[src/rtl/div_unit_slot_if.sv]
// Handshake and data bundle between a MulDiv issue lane and its divider slot.
// The master side (issue/execute) drives the flush/stall qualifiers, the
// acquire/request/release handshake and the operands. The slave side (the
// divider) returns the one-hot slot status, the result and the reservation
// owner.
interface div_unit_slot_if #(
    parameter int DATA_WIDTH     = 32,
    parameter int AL_INDEX_WIDTH = 6
);
    logic                      flush;
    logic                      stall;
    logic                      divAcquire;
    logic [AL_INDEX_WIDTH-1:0] acquireActiveListPtr;
    logic                      divReq;
    logic [DATA_WIDTH-1:0]     dataInA;
    logic [DATA_WIDTH-1:0]     dataInB;
    logic [1:0]                divCode;
    logic                      divRelease;
    logic                      divFree;
    logic                      divReserved;
    logic                      divBusy;
    logic                      divFinished;
    logic [DATA_WIDTH-1:0]     divDataOut;
    logic [AL_INDEX_WIDTH-1:0] reservedActiveListPtr;

    modport master (
        output flush, stall, divAcquire, acquireActiveListPtr, divReq,
               dataInA, dataInB, divCode, divRelease,
        input  divFree, divReserved, divBusy, divFinished, divDataOut,
               reservedActiveListPtr
    );

    modport slave (
        input  flush, stall, divAcquire, acquireActiveListPtr, divReq,
               dataInA, dataInB, divCode, divRelease,
        output divFree, divReserved, divBusy, divFinished, divDataOut,
               reservedActiveListPtr
    );
endinterface

[src/rtl/div_unit_slot.sv]
// Iterative restoring radix-2 divider slot for one MulDiv issue lane.
// Ports:
//   clk  - clock
//   rst  - synchronous active-high reset
//   bus  - div_unit_slot_if.slave: flush/stall, acquire/req/release handshake,
//          operands and divCode (0=DIV 1=DIVU 2=REM 3=REMU) in; one-hot
//          status, result and reservation owner out.
//
// state        | meaning
// S_FREE       | slot idle, may be acquired
// S_RESERVED   | owned by an issued op, waiting for divReq
// S_PROCESSING | iterating (or one cycle for divide-by-zero / overflow)
// S_FINISHED   | result valid on divDataOut until released
module div_unit_slot #(
    parameter int DATA_WIDTH     = 32,
    parameter int AL_INDEX_WIDTH = 6
) (
    input  logic           clk,
    input  logic           rst,
    div_unit_slot_if.slave bus
);
    localparam int CW = $clog2(DATA_WIDTH) + 1;
    localparam logic [DATA_WIDTH-1:0] MIN_NEG = {1'b1, {(DATA_WIDTH-1){1'b0}}};

    typedef enum logic [1:0] {S_FREE, S_RESERVED, S_PROCESSING, S_FINISHED} state_t;

    state_t                    r_state;
    state_t                    w_next;
    logic [AL_INDEX_WIDTH-1:0] r_ptr;
    logic [1:0]                r_code;
    logic                      r_qneg;
    logic                      r_rneg;
    logic                      r_special;
    logic [CW-1:0]             r_iter;
    logic [DATA_WIDTH:0]       r_rem;
    logic [DATA_WIDTH-1:0]     r_quo;
    logic [DATA_WIDTH-1:0]     r_div;
    logic [DATA_WIDTH-1:0]     r_result;

    logic                      w_accept_acq;
    logic                      w_start;
    logic                      w_last;
    logic                      w_signed;
    logic                      w_neg_a;
    logic                      w_neg_b;
    logic [DATA_WIDTH-1:0]     w_mag_a;
    logic [DATA_WIDTH-1:0]     w_mag_b;
    logic                      w_div_zero;
    logic                      w_ovf;
    logic [DATA_WIDTH-1:0]     w_special_res;
    logic [DATA_WIDTH+1:0]     w_sub;
    logic                      w_ge;
    logic [DATA_WIDTH-1:0]     w_q_fix;
    logic [DATA_WIDTH-1:0]     w_r_fix;

    assign w_accept_acq = (r_state == S_FREE) && bus.divAcquire && !bus.flush;
    assign w_start      = (r_state == S_RESERVED) && bus.divReq && !bus.stall && !bus.flush;
    assign w_last       = r_special || (r_iter == CW'(DATA_WIDTH));

    // Operand conditioning at the RESERVED->PROCESSING transition.
    assign w_signed   = !bus.divCode[0];
    assign w_neg_a    = w_signed && bus.dataInA[DATA_WIDTH-1];
    assign w_neg_b    = w_signed && bus.dataInB[DATA_WIDTH-1];
    assign w_mag_a    = w_neg_a ? (DATA_WIDTH'(0) - bus.dataInA) : bus.dataInA;
    assign w_mag_b    = w_neg_b ? (DATA_WIDTH'(0) - bus.dataInB) : bus.dataInB;
    assign w_div_zero = (bus.dataInB == '0);
    assign w_ovf      = w_signed && (bus.dataInA == MIN_NEG) && (bus.dataInB == '1);

    always_comb begin
        w_special_res = '0;
        if (w_div_zero) begin
            w_special_res = bus.divCode[1] ? bus.dataInA : '1;
        end else begin
            w_special_res = bus.divCode[1] ? '0 : bus.dataInA;
        end
    end

    // One restoring step on {partial remainder, next dividend bit}. The
    // (DATA_WIDTH+2)-bit difference cannot overflow because the shifted value
    // is always below twice the divisor, so its MSB is a clean borrow flag.
    assign w_sub = {r_rem, r_quo[DATA_WIDTH-1]} - (DATA_WIDTH+2)'(r_div);
    assign w_ge  = !w_sub[DATA_WIDTH+1];

    assign w_q_fix = r_qneg ? (DATA_WIDTH'(0) - r_quo) : r_quo;
    assign w_r_fix = r_rneg ? (DATA_WIDTH'(0) - r_rem[DATA_WIDTH-1:0]) : r_rem[DATA_WIDTH-1:0];

    always_ff @(posedge clk) begin
        if (rst) begin
            r_state <= S_FREE;
        end else begin
            r_state <= w_next;
        end
    end

    always_comb begin
        w_next = r_state;
        case (r_state)
            S_FREE:       if (bus.divAcquire) w_next = S_RESERVED;
            S_RESERVED:   if (bus.divReq && !bus.stall) w_next = S_PROCESSING;
            S_PROCESSING: if (w_last) w_next = S_FINISHED;
            S_FINISHED:   if (bus.divRelease) w_next = S_FREE;
            default:      w_next = S_FREE;
        endcase
        if (bus.flush) begin
            w_next = S_FREE;
        end
    end

    always_comb begin
        bus.divFree     = 1'b0;
        bus.divReserved = 1'b0;
        bus.divBusy     = 1'b0;
        bus.divFinished = 1'b0;
        case (r_state)
            S_FREE:       bus.divFree     = 1'b1;
            S_RESERVED:   bus.divReserved = 1'b1;
            S_PROCESSING: bus.divBusy     = 1'b1;
            S_FINISHED:   bus.divFinished = 1'b1;
            default:      bus.divFree     = 1'b1;
        endcase
    end

    assign bus.divDataOut            = r_result;
    assign bus.reservedActiveListPtr = r_ptr;

    always_ff @(posedge clk) begin
        if (rst) begin
            r_ptr     <= '0;
            r_code    <= '0;
            r_qneg    <= 1'b0;
            r_rneg    <= 1'b0;
            r_special <= 1'b0;
            r_iter    <= '0;
            r_rem     <= '0;
            r_quo     <= '0;
            r_div     <= '0;
            r_result  <= '0;
        end else begin
            if (w_accept_acq) begin
                r_ptr <= bus.acquireActiveListPtr;
            end
            if (w_start) begin
                r_code    <= bus.divCode;
                r_qneg    <= w_neg_a ^ w_neg_b;
                r_rneg    <= w_neg_a;
                r_special <= w_div_zero || w_ovf;
                r_iter    <= '0;
                r_rem     <= '0;
                r_quo     <= w_mag_a;
                r_div     <= w_mag_b;
                if (w_div_zero || w_ovf) begin
                    r_result <= w_special_res;
                end
            end else if ((r_state == S_PROCESSING) && !bus.flush && !r_special) begin
                if (r_iter != CW'(DATA_WIDTH)) begin
                    r_rem  <= w_ge ? w_sub[DATA_WIDTH:0] : {r_rem[DATA_WIDTH-1:0], r_quo[DATA_WIDTH-1]};
                    r_quo  <= {r_quo[DATA_WIDTH-2:0], w_ge};
                    r_iter <= r_iter + CW'(1);
                end else begin
                    // Fixup cycle: sign correction and quotient/remainder select.
                    r_result <= r_code[1] ? w_r_fix : w_q_fix;
                end
            end
        end
    end

    // Protocol misuse is tolerated (the input is ignored) but reported.
    a_acq_not_free: assert property (@(posedge clk) disable iff (rst)
        !(bus.divAcquire && (r_state != S_FREE)))
        else $warning("divAcquire ignored: slot not free");
    a_req_not_reserved: assert property (@(posedge clk) disable iff (rst)
        !(bus.divReq && (r_state != S_RESERVED)))
        else $warning("divReq ignored: slot not reserved");
    a_rel_not_finished: assert property (@(posedge clk) disable iff (rst)
        !(bus.divRelease && (r_state != S_FINISHED)))
        else $warning("divRelease ignored: slot not finished");
endmodule

[src/flat_wrapper.sv]
// flat-port wrapper written by rule: the top's interface ports become plain ports
module div_unit_slot_flat 
#(
    parameter int DATA_WIDTH     = 32,
    parameter int AL_INDEX_WIDTH = 6
)
  (clk, rst, bus_flush, bus_stall, bus_divAcquire, bus_acquireActiveListPtr, bus_divReq, bus_dataInA, bus_dataInB, bus_divCode, bus_divRelease, bus_divFree, bus_divReserved, bus_divBusy, bus_divFinished, bus_divDataOut, bus_reservedActiveListPtr);
  div_unit_slot_if #(.DATA_WIDTH(DATA_WIDTH), .AL_INDEX_WIDTH(AL_INDEX_WIDTH)) bus_i ();
  input  logic clk;
  input  logic rst;
  input wire logic [$bits(bus_i.flush)-1:0] bus_flush;
  input wire logic [$bits(bus_i.stall)-1:0] bus_stall;
  input wire logic [$bits(bus_i.divAcquire)-1:0] bus_divAcquire;
  input wire logic [$bits(bus_i.acquireActiveListPtr)-1:0] bus_acquireActiveListPtr;
  input wire logic [$bits(bus_i.divReq)-1:0] bus_divReq;
  input wire logic [$bits(bus_i.dataInA)-1:0] bus_dataInA;
  input wire logic [$bits(bus_i.dataInB)-1:0] bus_dataInB;
  input wire logic [$bits(bus_i.divCode)-1:0] bus_divCode;
  input wire logic [$bits(bus_i.divRelease)-1:0] bus_divRelease;
  output wire logic [$bits(bus_i.divFree)-1:0] bus_divFree;
  output wire logic [$bits(bus_i.divReserved)-1:0] bus_divReserved;
  output wire logic [$bits(bus_i.divBusy)-1:0] bus_divBusy;
  output wire logic [$bits(bus_i.divFinished)-1:0] bus_divFinished;
  output wire logic [$bits(bus_i.divDataOut)-1:0] bus_divDataOut;
  output wire logic [$bits(bus_i.reservedActiveListPtr)-1:0] bus_reservedActiveListPtr;
  assign bus_i.flush = bus_flush;
  assign bus_i.stall = bus_stall;
  assign bus_i.divAcquire = bus_divAcquire;
  assign bus_i.acquireActiveListPtr = bus_acquireActiveListPtr;
  assign bus_i.divReq = bus_divReq;
  assign bus_i.dataInA = bus_dataInA;
  assign bus_i.dataInB = bus_dataInB;
  assign bus_i.divCode = bus_divCode;
  assign bus_i.divRelease = bus_divRelease;
  assign bus_divFree = bus_i.divFree;
  assign bus_divReserved = bus_i.divReserved;
  assign bus_divBusy = bus_i.divBusy;
  assign bus_divFinished = bus_i.divFinished;
  assign bus_divDataOut = bus_i.divDataOut;
  assign bus_reservedActiveListPtr = bus_i.reservedActiveListPtr;
  div_unit_slot #(.DATA_WIDTH(DATA_WIDTH), .AL_INDEX_WIDTH(AL_INDEX_WIDTH)) u_core (.clk(clk), .rst(rst), .bus(bus_i));
endmodule
[config.mk]
export PLATFORM = ihp-sg13g2
export DESIGN_NAME = div_unit_slot_flat
export DESIGN_NICKNAME = d
export VERILOG_FILES = /design/src/rtl/div_unit_slot_if.sv /design/src/rtl/div_unit_slot.sv /design/src/flat_wrapper.sv
export SDC_FILE = /design/constraint.sdc
export NUM_CORES = 1
export LEC_CHECK = 0
export ABC_AREA = 1
export BUFFER_PORTS_ARGS = -buffer_cell sg13g2_buf_1
export CORE_ASPECT_RATIO = 1.75
export CORE_MARGIN = 24
export CORE_UTILIZATION = 47
export DETAILED_ROUTE_END_ITERATION = 12
export HOLD_SLACK_MARGIN = 0.06
export PLACE_DENSITY_LB_ADDON = 0.3
export SYNTH_ARGS = -nofsm -noshare
export SYNTH_HDL_FRONTEND = slang
export SYNTH_SLANG_ARGS = --single-unit
[constraint.sdc]
create_clock -name clk -period 3.7 [get_ports clk]
set_input_delay 0.37 -clock clk [delete_from_list [all_inputs] [get_ports clk]]
set_output_delay 0.37 -clock clk [all_outputs]
set_load 0.005 [all_outputs]
==> run metrics, run 1 <==
status=finished, violations left; failing checks=max-fanout violations; Post-DP HPWL=37900 um; Worst-Skew Late Latency=0.38 ns; initial antenna violation count=0; antenna-violating nets left=0; Rel. slew slack=75.7%; number of global-route vias before repair=11600; cell count after synthesis=1674; Slowest cell on crit path=dfrbpq_1; GRT Max-Usage Layer=Metal2; post-placement cell area=0.0230 mm2; Vias/cell=5.88; leading area contributor after synthesis=dfrbpq_1; Util after Layout=56.0%; Levels on crit path=36; Starting Density=47.7%; pwr/cell area=210 mW/mm2; # rows=73; tap cells=0; hold path cells=3; Slew Limit Fails=0; DR pass1 iterations=5; Worst Hold Margin=0.196 ns; Synth area leaders=dfrbpq_1, a21oi_1, o21ai_1; # setup viols final=0; layout cell share with drive strength beyond 1=7.39%; Syn Area/Cell=12.6 um2; fin crit share=92.6%; Post-synth top flop=dfrbpq_1; placed cells=1987; P_sw=1.28 mW; Data required, critical path=3.96 ns; Final Non-Filler Cells=2058; Metal2 Use GR=23.5%; CP max stage delay=0.21 ns; Tmin final=3.43 ns; GPL Wtd Cong=0.497; Final Hold Fails=0; Yosys reg bits=147; Syn-to-layout area delta=17.3%; multiplexer share of the synthesized area=0%; Sw Share=24.7%; worst-margin pin slew=0.609 ns; grt Metal4 use=0.287%; crit end category=flip-flop; total track usage=8.99%; Hold-fix buffers, CTS=0; clock skew=0.0125 ns; CORE AREA=0.0441 mm2; Initial DRC Count=709; largest family of logic cells by synthesized area=simple AND/OR/NAND/NOR gates; Worst Reg-to-Reg Cells=36; DR DRC count=0; Finished Cell Area=0.0247 mm2; worst path buffer plus inverter count=6; Clock Sinks=147; Final nets=2126; Max VDD drop=5770 uV; Pint=3.90 mW; Top cell by count, worst path=nor2_2; Metal2 Wirelength=24200 um; sequential area share after synthesis=34.2%; htree depth=5; Ys Warns=1; wire length on Metal4=2990 um; synthesized area=0.0210 mm2; CTS tree=built; compound-gate portion of the synthesized area=24.0%; CTS root buf=buf_8; clock transition at the registers of the reported paths=0.03 ns; simple-gate portion of the synthesized area=26.5%; worst-path maximum fanout=5; xor/xnor share of the synthesized area=5.18%; Setup CP Type=flip-flop to flip-flop; antenna fix cells=0; Buffers on Ports=120; WP data arrival=3.69 ns; first-pass GRT wire length=72800 um; vias=12100; die area=0.0682 mm2; max-fanout violation count=1; gr ovfl total=0; Top Ports=121; Unique masters post-synth=36; setup TNS=0 ns; Static Leak=1300 nW; Clock power frac=35.9%; fillers=2650; Flop pwr share=42.9%; # Max-Cap Violations=0; delay-heaviest family, CP=simple AND/OR/NAND/NOR gates; TritonCTS Buffers=49; Worst Setup Start Kind=flip-flop; Metal3 Usage GRT=13.2%; Die Width=208 um; share of the synthesized area in the top cell type=34.2%; routed wl Metal3=18800 um; Longest Clk Path Bufs=3; Routed WL per cell=22.4 um; die height=328 um; Hold Path Class=input pin to flip-flop; combinational share of power=21.2%; Max Fclk=292 MHz; largest net degree at the start of global routing=17; final wirelength=46100 um
-- metrics by stage --
| step | total power [mW] | setup slack (ns) |
|---|---|---|
| global route | 5.44 | -0.0184 |
| CTS | 5.19 | 0.214 |
| global placement | 3.29 | 0.107 |
| finish | 5.19 | 0.272 |
| detailed placement | 3.32 | -0.0649 |
| floorplan | 3.05 | 0.504 |
-- layer usage --
metal	share of wire, %	up-vias
Metal4	6.5	10
Metal2	53	5270
Metal3	41	435
Metal1	-	6382
Metal5	0.17	-
-- cells by family (layout without fill, tap and decap cells) --
logic type,count (synthesis),in the layout
DFF,147,147
buffers and inverters,273,511
and+or+nand+nor,646,646
AOI/OAI and AO/OA,532,532
xor gates and xnor gates,75,75
other,1,147
-- state kept, by name, summed over array words and instances, names as in the netlist --
signal                            flops
u_core.r_special                      1
u_core.r_div                         32
u_core.r_quo                         32
u_core.r_code                         1
u_core.bus.divDataOut                32
u_core.r_qneg                         1
u_core.bus.reservedActiveListPtr      6
u_core.r_rem                         33
u_core.r_iter                         6
u_core.r_state                        2
u_core.r_rneg                         1
-- tightest hold or removal path, cell delays in order --
cell     delay (ns)
buf_1          0.05
o21ai_1        0.08
a21oi_1        0.03
-- cell type report --
class                           count  area (um2)  area share, %
Multi-Input combinational cell   1253       11700           47.5
Sequential cell                   147        7200           29.2
Timing Repair Buffer              292        2210           8.96
Clock buffer                       49        1500           6.09
Tie cell                          147        1070           4.32
Inverter                          157         898           3.64
Clock inverter                     13        70.8          0.287
-- path summary, 6_finish.rpt --
check | to | startpoint | slack [ns]
worst max-delay path | u_core.bus.divDataOut[30] | u_core.r_quo[1] | 0.27
worst min-delay path | u_core.bus.reservedActiveListPtr[4] | bus_acquireActiveListPtr[4] | 0.20
worst max register to register | u_core.bus.divDataOut[30] | u_core.r_quo[1] | 0.27
worst min register to register | u_core.bus.reservedActiveListPtr[0] | u_core.bus.reservedActiveListPtr[0] | 0.28
-- cells in the mapped netlist (16+ instances only) --
cell type	number
a21o_1	16
a21oi_1	255
a22oi_1	47
buf_1	88
buf_8	17
dfrbpq_1	147
inv_1	142
nand2_1	196
nand2b_1	27
nand3_1	135
nand3b_1	32
nor2_1	133
nor2_2	42
nor3_1	20
o21ai_1	200
xnor2_1	54
xor2_1	21
-- cells in the final DEF, fill, tap and decap left out, types with 37 or more instances in the layout --
master | netlist | routed
nor2_2 | 42 | 43
a22oi_1 | 47 | 47
nand2_1 | 196 | 193
buf_1 | 88 | 279
buf_8 | 17 | 37
dfrbpq_1 | 147 | 145
inv_1 | 142 | 154
nor2_1 | 133 | 132
tiehi | 1 | 147
nand3_1 | 135 | 135
xnor2_1 | 54 | 54
o21ai_1 | 200 | 200
a21oi_1 | 255 | 254
-- repair_timing --
action	4_1_cts	5_1_grt
resized for setup	0	14
endpoints found under the hold margin	0	0
setup buffers	0	9
setup endpoints to repair	0	58
-- power by group through the flow --
stage	combinational [mW]	clock, mW	sequential [mW]
3_5_place_dp	1.07	0	2.25
2_1_floorplan	0.815	0	2.23
4_1_cts	1.08	1.88	2.23
5_1_grt	1.25	1.96	2.23
3_3_place_gp	1.05	0	2.24
6_report	1.10	1.86	2.23
Power figures use the tool's default switching activity.
==> run 2, diff against run 1 <==
--- a/config.mk
+++ b/config.mk
@@ -9,7 +9,7 @@
 export BUFFER_PORTS_ARGS = -buffer_cell sg13g2_buf_1
 export CORE_ASPECT_RATIO = 1.75
 export CORE_MARGIN = 24
-export CORE_UTILIZATION = 47
+export CORE_UTILIZATION = 46
 export DETAILED_ROUTE_END_ITERATION = 12
 export HOLD_SLACK_MARGIN = 0.06
 export PLACE_DENSITY_LB_ADDON = 0.3
==> run 2 against run 1 <==
The run still ends with max-fanout violations unresolved. Design area is 3.0% higher. Non-clock buffer count is 4 lower. First-iteration DRC count is 4.5% higher. Sequential power hardly changed. Combinational power hardly changed. Sequential cell count stayed put. Final cell count is 0.19% lower. Critical path type unchanged. Sequential share of layout area is 0.86 points lower. Count of clock-buffer cells in the layout stayed put. Via count is 1.1% higher.
==> run metrics, run 2 (same netlist as run 1, synthesis figures left out) <==
status=finished, violations left; failing checks=max-fanout violations; Setup CP Type=flip-flop to flip-flop; Finished Cell Area=0.0254 mm2; Buffers on Ports=120; fillers=2646; Top Ports=121; die area=0.0694 mm2; Reg area=0.00720 mm2; die height=331 um; combinational share of power=19.0%; # setup viols final=0; antenna-violating nets left=0; number of global-route vias before repair=11600; Worst-Skew Late Latency=0.29 ns; # Max-Cap Violations=0; pwr/cell area=235 mW/mm2; Slowest cell on crit path=dfrbpq_1; CORE AREA=0.0451 mm2; Final Non-Filler Cells=2054; worst-margin pin slew=0.563 ns; gr ovfl total=0; commonest non-fill, non-tap cell in the layout=buf_1; placed cells=1982; DR pass1 iterations=4; Hold Crit Start=bus_acquireActiveListPtr[0]; Final Hold Fails=0; Multi-input gate area=0.0117 mm2; clock skew=0.00732 ns; WP data arrival=3.63 ns; Tmin final=3.47 ns; Sw Share=23.7%; hold path cells=3; DR DRC count=0; Hold Path Class=input pin to flip-flop; Reg2Reg Capture Point=u_core.bus.divDataOut[31]; Pint=4.56 mW; Top reg by flops=u_core.r_rem; worst-path maximum fanout=5; Max Fclk=288 MHz; Routed WL per cell=22.7 um; CTS tree=built; layout cell share with drive strength beyond 1=7.89%; Rel. slew slack=77.5%; Static Leak=1350 nW; total track usage=8.88%; first-pass GRT wire length=73300 um; initial antenna violation count=0; # rows=74; CP max stage delay=0.20 ns; fin crit share=93.7%; WHS Endpoint=u_core.bus.reservedActiveListPtr[0]; clock transition at the registers of the reported paths=0.02 ns; Max VDD drop=10100 uV; commonest non-fill, non-tap cells in the layout=buf_1, a21oi_1, o21ai_1, nand2_1, inv_1; Die Width=210 um; Clock power frac=43.7%; Data required, critical path=3.86 ns; GPL Wtd Cong=0.524; tap cells=0; Final nets=2122; worst reg2reg setup slack=0.23 ns; Worst Setup Start Kind=flip-flop; final wirelength=46600 um; antenna fix cells=0; Initial DRC Count=741; Top cell by count, worst path=nor2_2; Slew Limit Fails=0; post-placement cell area=0.0230 mm2; max-fanout violation count=1; Post-DP HPWL=38100 um; largest net degree at the start of global routing=17; max reg flops=33; CTS root buf=buf_16; crit end category=flip-flop; FF-to-FF Start=u_core.r_quo[1]; Longest Clk Path Bufs=3; htree depth=5; RSZ-0062 raised after global routing=true; Flop pwr share=37.3%; Vias/cell=5.96; Starting Density=46.6%; Clock Sinks=147; Syn-to-layout area delta=20.9%; vias=12200; Worst Reg-to-Reg Cells=37; TritonCTS Buffers=49; P_sw=1.41 mW
[run 2: cell types whose count changed in the layout (fill, tap and decap cells not counted), sizes merged]
cell,before,now
buf,341,337
[run 2: final cells by class]
cell class | instances | area share [%]
Clock inverter | 13 | 0.278
Clock buffer | 49 | 8.74
Timing Repair Buffer | 288 | 8.74
Multi-Input combinational cell | 1253 | 46.2
Sequential cell | 147 | 28.3
Tie cell | 147 | 4.20
Inverter | 157 | 3.53
[run 2: what timing repair did]
action	in CTS	in global routing
hold buffers	0	0
setup endpoints to repair	0	64
gates resized for setup	0	25
setup buffers	0	10
[run 2: how the worst max path moves through the flow]
stage	end	slack, ns	cells after the start	from
after floorplan	u_core.bus.divDataOut[23]	0.50	36	bus_dataInB[0]
after global routing	u_core.bus.divDataOut[31]	-0.04	37	u_core.r_quo[1]
final	u_core.bus.divDataOut[31]	0.23	37	u_core.r_quo[1]
after detailed placement	u_core.bus.divDataOut[10]	-0.006	36	bus_dataInA[0]
after CTS	u_core.r_rem[8]	0.11	40	u_core.r_quo[31]
after global placement	u_core.bus.divDataOut[16]	0.13	35	bus_dataInB[1]
[run 2: routing by layer]
| metal | track usage (%) | share of wire (%) | wire length, um |
|---|---|---|---|
| Metal5 | 0 | 0.045 | 21 |
| Metal4 | 0.427 | 6.6 | 3070 |
| Metal3 | 12.9 | 41 | 19100 |
| Metal2 | 23.5 | 52 | 24500 |
[run 2: power by group through the flow]
stage | combinational (mW) | clock, mW | sequential, mW
after floorplan | 0.815 | 0 | 2.23
after global placement | 1.06 | 0 | 2.24
after detailed placement | 1.08 | 0 | 2.25
after CTS | 1.09 | 2.63 | 2.23
after global routing | 1.28 | 2.71 | 2.23
final | 1.13 | 2.61 | 2.23
[run 2: worst max-delay path: cells and delay by family, from the launching register on]
family / cells / cell delay (ns)
AOI/OAI and AO/OA: 6 / 0.57
buffers and inverters: 7 / 0.36
and+or+nand+nor: 24 / 2.20
DFF: 1 / 0.20
[run 2: stage by stage]
| stage | setup slack (ns) | power, mW | setup TNS, ns | utilization (%) | hold WS [ns] |
|---|---|---|---|---|---|
| after global placement | 0.130 | 3.31 | 0 | 50.9 | 0.273 |
| after detailed placement | -0.00597 | 3.33 | -0.00597 | 50.9 | 0.279 |
| after CTS | 0.110 | 5.95 | 0 | 56.0 | 0.234 |
| final | 0.233 | 5.97 | 0 | 56.3 | 0.278 |
| after global routing | -0.0383 | 6.23 | -0.0517 | 56.3 | 0.237 |
| after floorplan | 0.504 | 3.05 | 0 | - | 0.273 |
==> run 3, diff against run 2 <==
--- a/config.mk
+++ b/config.mk
@@ -9,7 +9,8 @@
 export BUFFER_PORTS_ARGS = -buffer_cell sg13g2_buf_1
 export CORE_ASPECT_RATIO = 1.75
 export CORE_MARGIN = 24
-export CORE_UTILIZATION = 46
+export CORE_UTILIZATION = 50
+export CTS_BUF_LIST = sg13g2_buf_4 sg13g2_buf_8
 export DETAILED_ROUTE_END_ITERATION = 12
 export HOLD_SLACK_MARGIN = 0.06
 export PLACE_DENSITY_LB_ADDON = 0.3
==> run 3 against run 2 <==
First-iteration DRC count grew 26%. Global-route usage grew 0.61 points. Largest cell class unchanged. Sequential power is essentially flat. Setup slack gained 0.025 ns. Sequential cell count is the same. Clock skew shrank 0.00057 ns. Via count grew 0.83%. Combinational power is essentially flat. Register-to-register slack gained 0.02 ns. The run still ends with max-fanout violations unresolved. Fmax grew 0.71%. Count of clock-buffer cells in the layout is the same. Clock power shrank 42%.
==> run metrics, run 3 (same netlist as run 1, synthesis figures left out) <==
Worst Setup Start Kind=flip-flop; antenna-violating nets left=0; crit end category=flip-flop; commonest non-fill, non-tap cell in the layout=buf_1; Tmin final=3.44 ns; worst-path maximum fanout=6; fin crit share=93.0%; die height=319 um; Setup CP Type=flip-flop to flip-flop; htree depth=5; Worst-Skew Late Latency=0.31 ns; setup TNS=0 ns; max-fanout violation count=1; Hold Path Class=input pin to flip-flop; pwr/cell area=199 mW/mm2; max reg flops=33; number of global-route vias before repair=11600; Worst Hold Margin=0.267 ns; Slowest cell on crit path=dfrbpq_2; Static Leak=1160 nW; Buffers on Ports=120; Pwr Total=4.87 mW; Rel. slew slack=80.0%; WP data arrival=3.63 ns; Initial DRC Count=934; antenna fix cells=0; Post-DP HPWL=37900 um; Top Ports=121; final wirelength=46900 um; # Max-Cap Violations=0; DR pass1 iterations=5; FF-to-FF Start=u_core.r_quo[0]; Finished Cell Area=0.0245 mm2; clock skew=0.00675 ns; failing checks=max-fanout violations; Clock Sinks=147; Slew Limit Fails=0; status=finished, violations left; gr ovfl total=0; GPL Wtd Cong=0.531; # rows=71; Top cell by count, worst path=nor2_2; TritonCTS Buffers=49; Hold Crit Start=rst; Max VDD drop=18200 uV; # setup viols final=0; Starting Density=50.5%; layout cell share with drive strength beyond 1=8.40%; CORE AREA=0.0416 mm2; Die Width=203 um; clock transition at the registers of the reported paths=0.03 ns; Hold-fix buffers, CTS=0; total track usage=9.48%; Syn-to-layout area delta=16.4%; Final Hold Fails=0; Routed WL per cell=22.6 um; Data required, critical path=3.89 ns; Final Non-Filler Cells=2072; Worst setup startpoint=u_core.r_quo[0]; largest net degree at the start of global routing=17; die area=0.0648 mm2; Final nets=2140; first-pass GRT wire length=73900 um; CTS tree=built; placed cells=1986; RSZ-0062 raised after global routing=true; CTS root buf=buf_8; Top reg by flops=u_core.r_rem; Max Fclk=290 MHz; initial antenna violation count=0; worst-margin pin slew=0.501 ns; Longest Clk Path Bufs=3; tap cells=0; CP max stage delay=0.21 ns; Vias/cell=5.95; vias=12300; post-placement cell area=0.0229 mm2; commonest non-fill, non-tap cells in the layout=buf_1, a21oi_1, o21ai_1, nand2_1, inv_1; DR DRC count=0
-- run 3: area by class of cell --
| type | instances | area (um2) |
|---|---|---|
| timing repair buffer | 306 | 2290 |
| multi-input combinational | 1253 | 11800 |
| inverter | 157 | 902 |
| sequential | 147 | 7210 |
| clock buffer | 49 | 1160 |
| fill | 2415 | 17100 |
| tie | 147 | 1070 |
| clock inverter | 13 | 70.8 |
-- run 3: routing by layer --
layer	routed length, um	up-vias	track usage (%)	share of wire (%)
Metal2	24800	5428	25.7	53
Metal5	0	-	0	0
Metal3	18800	494	13.4	40
Metal1	-	6411	-	-
Metal4	3260	2	0.236	7.0
-- run 3: what timing repair did --
item,CTS,global route
gates resized for setup,0,39
setup endpoints to repair,0,66
setup buffers,0,24
-- run 3: critical path: cells and delay by family (launching register included) --
kind                   cells  cell delay [ns]
AND/OR/NAND/NOR           24             2.05
AO/OA/AOI/OAI              6             0.80
buffers and inverters      6             0.24
flip-flops                 1             0.21
-- run 3: stage by stage --
step	utilization (%)	worst slack [ns]
detailed placement	55.1	-0.183
CTS	58.1	0.132
global placement	55.1	0.0955
global route	58.8	-0.0551
finish	58.8	0.257
floorplan	-	0.504
-- run 3: path summary, 6_finish.rpt --
check | end | slack, ns | cells past startpoint
max | u_core.bus.divDataOut[30] | 0.26 | 36
min | u_core.r_quo[27] | 0.27 | 2
max reg2reg | u_core.bus.divDataOut[30] | 0.26 | 36
min reg2reg | u_core.bus.reservedActiveListPtr[3] | 0.28 | 2
-- run 3: power breakdown --
part	switching [mW]	internal, mW
Sequential	0.0269	2.20
Combinational	0.704	0.421
Clock	0.538	0.979
Total	1.27	3.60
